### src/rtl/sync_fifo_stream_reader.sv
// Read-side engine for a standard-mode sync_fifo: issues rd_en on credit, absorbs the
// 1-cycle read latency in a 3-entry buffer and presents a valid/ready stream with framing.
module sync_fifo_stream_reader #(
    parameter int unsigned WIDTH = 32,
    parameter int unsigned LEN_W = 16
) (
    input  logic             i_clk,
    input  logic             i_rst_n,
    input  logic             i_flush,
    input  logic [LEN_W-1:0] i_frame_len,
    input  logic             i_fifo_empty,
    input  logic [WIDTH-1:0] i_fifo_dout,
    output logic             o_fifo_rd_en,
    output logic             o_m_valid,
    output logic [WIDTH-1:0] o_m_data,
    output logic             o_m_last,
    input  logic             i_m_ready,
    output logic [1:0]       o_buf_cnt
);

    localparam int unsigned DEPTH   = 3;
    localparam int unsigned PTR_W   = 2;
    localparam int unsigned CNT_W   = 2;
    localparam int unsigned CRED_W  = 3;

    logic [WIDTH-1:0] buf_q [DEPTH];
    logic [WIDTH-1:0] buf_d [DEPTH];
    logic [PTR_W-1:0] head_q, head_d;
    logic [PTR_W-1:0] tail_q, tail_d;
    logic [CNT_W-1:0] cnt_q, cnt_d;
    logic             inflight_q, inflight_d;
    logic [LEN_W-1:0] beat_cnt_q, beat_cnt_d;
    logic [LEN_W-1:0] len_q, len_d;

    logic [CRED_W-1:0] credit_used;
    logic              push;
    logic              pop;
    logic [LEN_W-1:0]  cur_len;

    function automatic logic [PTR_W-1:0] ptr_inc(input logic [PTR_W-1:0] p);
        return (p == PTR_W'(DEPTH - 1)) ? '0 : p + PTR_W'(1);
    endfunction

    // Credit counts words already buffered plus the one possibly returning from the FIFO
    assign credit_used  = CRED_W'(cnt_q) + CRED_W'(inflight_q);
    assign o_fifo_rd_en = i_rst_n & ~i_fifo_empty & ~i_flush & (credit_used < CRED_W'(DEPTH));

    assign push      = inflight_q & ~i_flush;
    assign o_m_valid = (cnt_q != '0);
    assign pop       = o_m_valid & i_m_ready;
    assign o_m_data  = buf_q[head_q];
    assign o_buf_cnt = cnt_q;

    // Frame length is sampled live only on the first beat, then held for the rest of the frame
    assign cur_len  = (beat_cnt_q == '0) ? i_frame_len : len_q;
    assign o_m_last = o_m_valid & (cur_len != '0) & (beat_cnt_q == cur_len - LEN_W'(1));

    // Next-state logic
    always_comb begin
        buf_d      = buf_q;
        head_d     = head_q;
        tail_d     = tail_q;
        cnt_d      = cnt_q;
        beat_cnt_d = beat_cnt_q;
        len_d      = len_q;
        inflight_d = o_fifo_rd_en;

        if (i_flush) begin
            head_d     = '0;
            tail_d     = '0;
            cnt_d      = '0;
            beat_cnt_d = '0;
        end else begin
            if (push) begin
                buf_d[tail_q] = i_fifo_dout;
                tail_d        = ptr_inc(tail_q);
            end
            if (pop) begin
                head_d = ptr_inc(head_q);
            end
            case ({push, pop})
                2'b10:   cnt_d = cnt_q + CNT_W'(1);
                2'b01:   cnt_d = cnt_q - CNT_W'(1);
                default: cnt_d = cnt_q;
            endcase
            if (pop) begin
                if (beat_cnt_q == '0) begin
                    len_d = i_frame_len;
                end
                beat_cnt_d = o_m_last ? '0 : beat_cnt_q + LEN_W'(1);
            end
        end
    end

    // State register
    always_ff @(posedge i_clk or negedge i_rst_n) begin
        if (!i_rst_n) begin
            for (int i = 0; i < int'(DEPTH); i++) begin
                buf_q[i] <= '0;
            end
            head_q     <= '0;
            tail_q     <= '0;
            cnt_q      <= '0;
            inflight_q <= 1'b0;
            beat_cnt_q <= '0;
            len_q      <= '0;
        end else begin
            for (int i = 0; i < int'(DEPTH); i++) begin
                buf_q[i] <= buf_d[i];
            end
            head_q     <= head_d;
            tail_q     <= tail_d;
            cnt_q      <= cnt_d;
            inflight_q <= inflight_d;
            beat_cnt_q <= beat_cnt_d;
            len_q      <= len_d;
        end
    end

    // The credit rule must never let a returning word land in a full buffer
    a_no_overflow: assert property (@(posedge i_clk) disable iff (!i_rst_n)
        !(push && (cnt_q == CNT_W'(DEPTH))));

endmodule

### config.mk
export PLATFORM = ihp-sg13g2
export DESIGN_NAME = sync_fifo_stream_reader
export DESIGN_NICKNAME = d
export VERILOG_FILES = /design/src/rtl/sync_fifo_stream_reader.sv
export SDC_FILE = /design/constraint.sdc
export NUM_CORES = 1
export LEC_CHECK = 0
export BUFFER_PORTS_ARGS = -buffer_cell sg13g2_buf_2
export CORE_MARGIN = 25
export CORE_UTILIZATION = 54
export DETAILED_ROUTE_END_ITERATION = 12
export PLACE_DENSITY = 0.79
export SYNTH_ARGS = -nofsm -noshare
export SYNTH_HDL_FRONTEND = slang
export SYNTH_SLANG_ARGS = --single-unit
### constraint.sdc
create_clock -name i_clk -period 1.8 [get_ports i_clk]
set_input_delay 0.27 -clock i_clk [delete_from_list [all_inputs] [get_ports i_clk]]
set_output_delay 0.27 -clock i_clk [all_outputs]
set_load 0.005 [all_outputs]
==> impl_results.md <==
- VDD IR-drop max: 6079 uV
- Main synth FF type: dfrbpq_1
- Cell count after synthesis: 804
- Gr ovfl total: 0
- Worst min-delay path class: input pin to register
- Initial antenna violation count: 0
- XOR/XNOR share of the synthesized area: 1.423%
- Clk Latency, worst-skew pair: 0.37 ns
- # Taps: 0
- Row Count: 42
- Mapped Area: 0.01428 sq mm
- Max_slew headroom: 86.44%
- Total power: 9686 uW
- Minimum clock period: 2.351 ns
- Design area: 0.01770 sq mm
- Maximum buffer depth of the clock tree: 3
- Finish-stage setup viols: 17
- LEAKAGE: 0.6394 uW
- Vias per inst: 6.403
- Die height: 212.6 microns
- CP Data Arrival Time: 2.08 ns
- Total GRT Usage: 8.846%
- IO Count: 90
- Status: complete, but fails checks
- FF+latch count, synth: 135
- Antenna viol nets, final: 0
- Drt first pass iters: 5
- Area growth syn-to-layout: 23.96%
- Switching Fraction: 18.60%
- Main combinational cell family by area after synthesis: simple AND/OR/NAND/NOR gates
- Routed wire length: 29970 microns
- Max-fanout violation count: 1
- Worst setup EP type: primary output
- Seq pwr share: 48.9%
- Crit Path Max Fanout: 6
- Total inserted antenna cells: 0
- FF+latch area: 0.006615 sq mm
- Startpoint Class: register
- Fin worst setup slack: -0.5512 ns
- Measured slew at the worst slew-check pin: 0.3401 ns
- Max Slew Vio Count: 0
- Largest net degree at the start of global routing: 17
- Num CTS Buffers: 49
- Worst-path clk slew: 0.03 ns
- Post-synthesis compound-gate area fraction: 9.107%
- Die width: 212.6 microns
- Root Buffer: buf_8
- Num Clock Sinks: 135
- Finished Layout Cells: 1068
- Placed cells: 996
- R2R Setup Slk: -0.42 ns
- Post-route setup TNS: -6.636 ns
- Initial Utilization: 55.62%
- Comb power frac: 12.5%
- # DRC: 0
- Post-DP Area: 0.01580 sq mm
- Synthesized Nets: 857
- Vias in the first global route: 7098
- Final HPWL from detailed placement: 22000 microns
- Sw power: 1801 uW
- Mapped Avg Cell Area: 17.76 sq um
- Clk_skew: 0.01349 ns
- H-tree depth: 5
- Hold buffers post-CTS: 0
- Fillers: 1136
- Nets: 1116
- Port buffer count: 89
- Yosys cell types: 33
- Post-synthesis mux area share: 17.56%
- Area share of and/or/nand/nor cells after synthesis: 19.33%
- Fin crit share: 130.6%
- Violated checks: fanout limit, setup timing
- Pre-CTS WS: -0.2584 ns
- Critical path class: register to primary output
- Clock power share: 38.6%
- First-pass GRT wire length: 47020 microns
- RD Place Congestion: 0.5346
- Die Footprint: 0.04521 sq mm
- PwrDens: 547.1 mW/mm^2
- Wirelength per Cell: 28.06 microns
- FMAX: 425.3 MHz
- Max_cap viols: 0
- CP required: 1.53 ns
- Share of layout cells above drive strength 1: 18.54%
- Seq/Total Area, Yosys: 46.30%
- Ys Warns: 1
- RSZ-0062 raised after global routing: yes
- Area of the multi-input gates: 0.006862 sq mm
- Int Pwr: 7884 uW
- Via count: 6838
- Core ar.: 0.02568 sq mm
- Final Hold Violating Endpoints: 0
- Drt initial violations: 456
- CTS tree: built
## synth_stat cells, types with 5 or more instances
library cell | n | share of area, %
dfrbpq_1 | 135 | 46
mux2_1 | 134 | 17
o21ai_1 | 66 | 4.2
buf_1 | 57 | 2.9
nand2_1 | 54 | 2.7
nor2b_1 | 52 | 3.3
a21oi_1 | 45 | 2.9
nand3_1 | 30 | 1.9
nor2_1 | 30 | 1.5
nor3_1 | 21 | 1.3
inv_1 | 17 | 0.65
nand2b_1 | 17 | 1.1
and3_1 | 15 | 1.3
a221oi_1 | 14 | 1.4
nand4_1 | 11 | 0.84
nor4_1 | 11 | 0.84
or3_1 | 11 | 0.98
buf_4 | 10 | 1.0
buf_2 | 9 | 0.57
nand3b_1 | 8 | 0.71
nor4_2 | 8 | 1.2
xor2_1 | 8 | 0.81
and2_1 | 7 | 0.44
a22oi_1 | 6 | 0.46
xnor2_1 | 6 | 0.61
buf_8 | 5 | 0.83
or4_1 | 5 | 0.51
## path summary, 6_finish.rpt
check	start	to	cells past startpoint
hold reg to reg	buf_q[54]$_DFFE_PN0P_	buf_q[54]$_DFFE_PN0P_	1
max in group asynchronous	i_rst_n	buf_q[35]$_DFFE_PN0P_	4
min in group asynchronous	i_rst_n	buf_q[30]$_DFFE_PN0P_	1
setup reg to reg	beat_cnt_q[0]$_DFFE_PN0P_	beat_cnt_q[6]$_DFFE_PN0P_	16
hold / removal	i_flush	head_q[1]$_DFFE_PN0P_	2
setup / recovery	beat_cnt_q[0]$_DFFE_PN0P_	o_m_last	11
## worst max-delay path, stage by stage, from the launching register on
cell and delay [ns]:
dfrbpq_1 0.18, nor4_2 0.19, nand4_1 0.24, buf_8 0.15, buf_2 0.09, mux2_1 0.14, xor2_1 0.16, mux2_1 0.14
a21o_1 0.13, nand2_2 0.06, nor4_2 0.13, buf_2 0.11
## routing by layer
layer	vias up	track usage (%)	routed length, microns
Metal2	3162	22.12	15650
Metal5	-	0	0
Metal3	190	13.88	13130
Metal4	0	0.2916	1191
Metal1	3486	-	-
## cell families after synthesis
logic type | count (synthesis)
AO/OA/AOI/OAI | 133
flip-flops | 135
AND/OR/NAND/NOR | 287
multiplexers | 136
XOR/XNOR | 14
buffers and inverters | 99
## state kept, by name, summed over array words and instances (netlist names)
signal,cells
inflight_q,1
buf_q,96
len_q,16
o_buf_cnt,2
head_q,2
tail_q,2
beat_cnt_q,16
## cell type report
cell class	count	share of cell area, %
inverters	17	0.5226
multi-input cells	570	38.76
flip-flops and latches	135	37.36
clock inverters	7	0.2152
clock buffers	49	8.496
repair buffers	290	14.64
## through the flow
stage	utilization, %	hold WS (ns)
floorplan	-	0.2810
global placement	61.54	0.3062
detailed placement	61.54	0.3085
CTS	68.26	0.07511
global route	68.94	0.07189
finish	68.94	0.1049
## power groups by stage
stage / Clock (uW) / Sequential, uW / Combinational, uW
floorplan: 0 / 4720 / 720
global placement: 0 / 4750 / 1150
detailed placement: 0 / 4760 / 1180
CTS: 3760 / 4740 / 1200
global route: 3900 / 4760 / 1340
finish: 3740 / 4740 / 1210
## timing repair
| action | CTS | global route |
|---|---|---|
| setup buffers | 17 | 5 |
| gates resized for setup | 15 | 20 |
| pin swaps | 21 | 17 |
| cloned | 0 | 0 |
| setup endpoints to repair | 17 | 38 |
## cell usage in the layout, fill, tap and decap left out, types with 24 or more instances in the layout
cell and count:
nand2_1 53, nand3_1 30, dfrbpq_1 134, nor2b_1 52, buf_1 162, mux2_1 134, buf_2 109, o21ai_1 66
nor2_1 29, buf_8 43, a21oi_1 44, inv_1 24
Power figures use the tool's default switching activity.
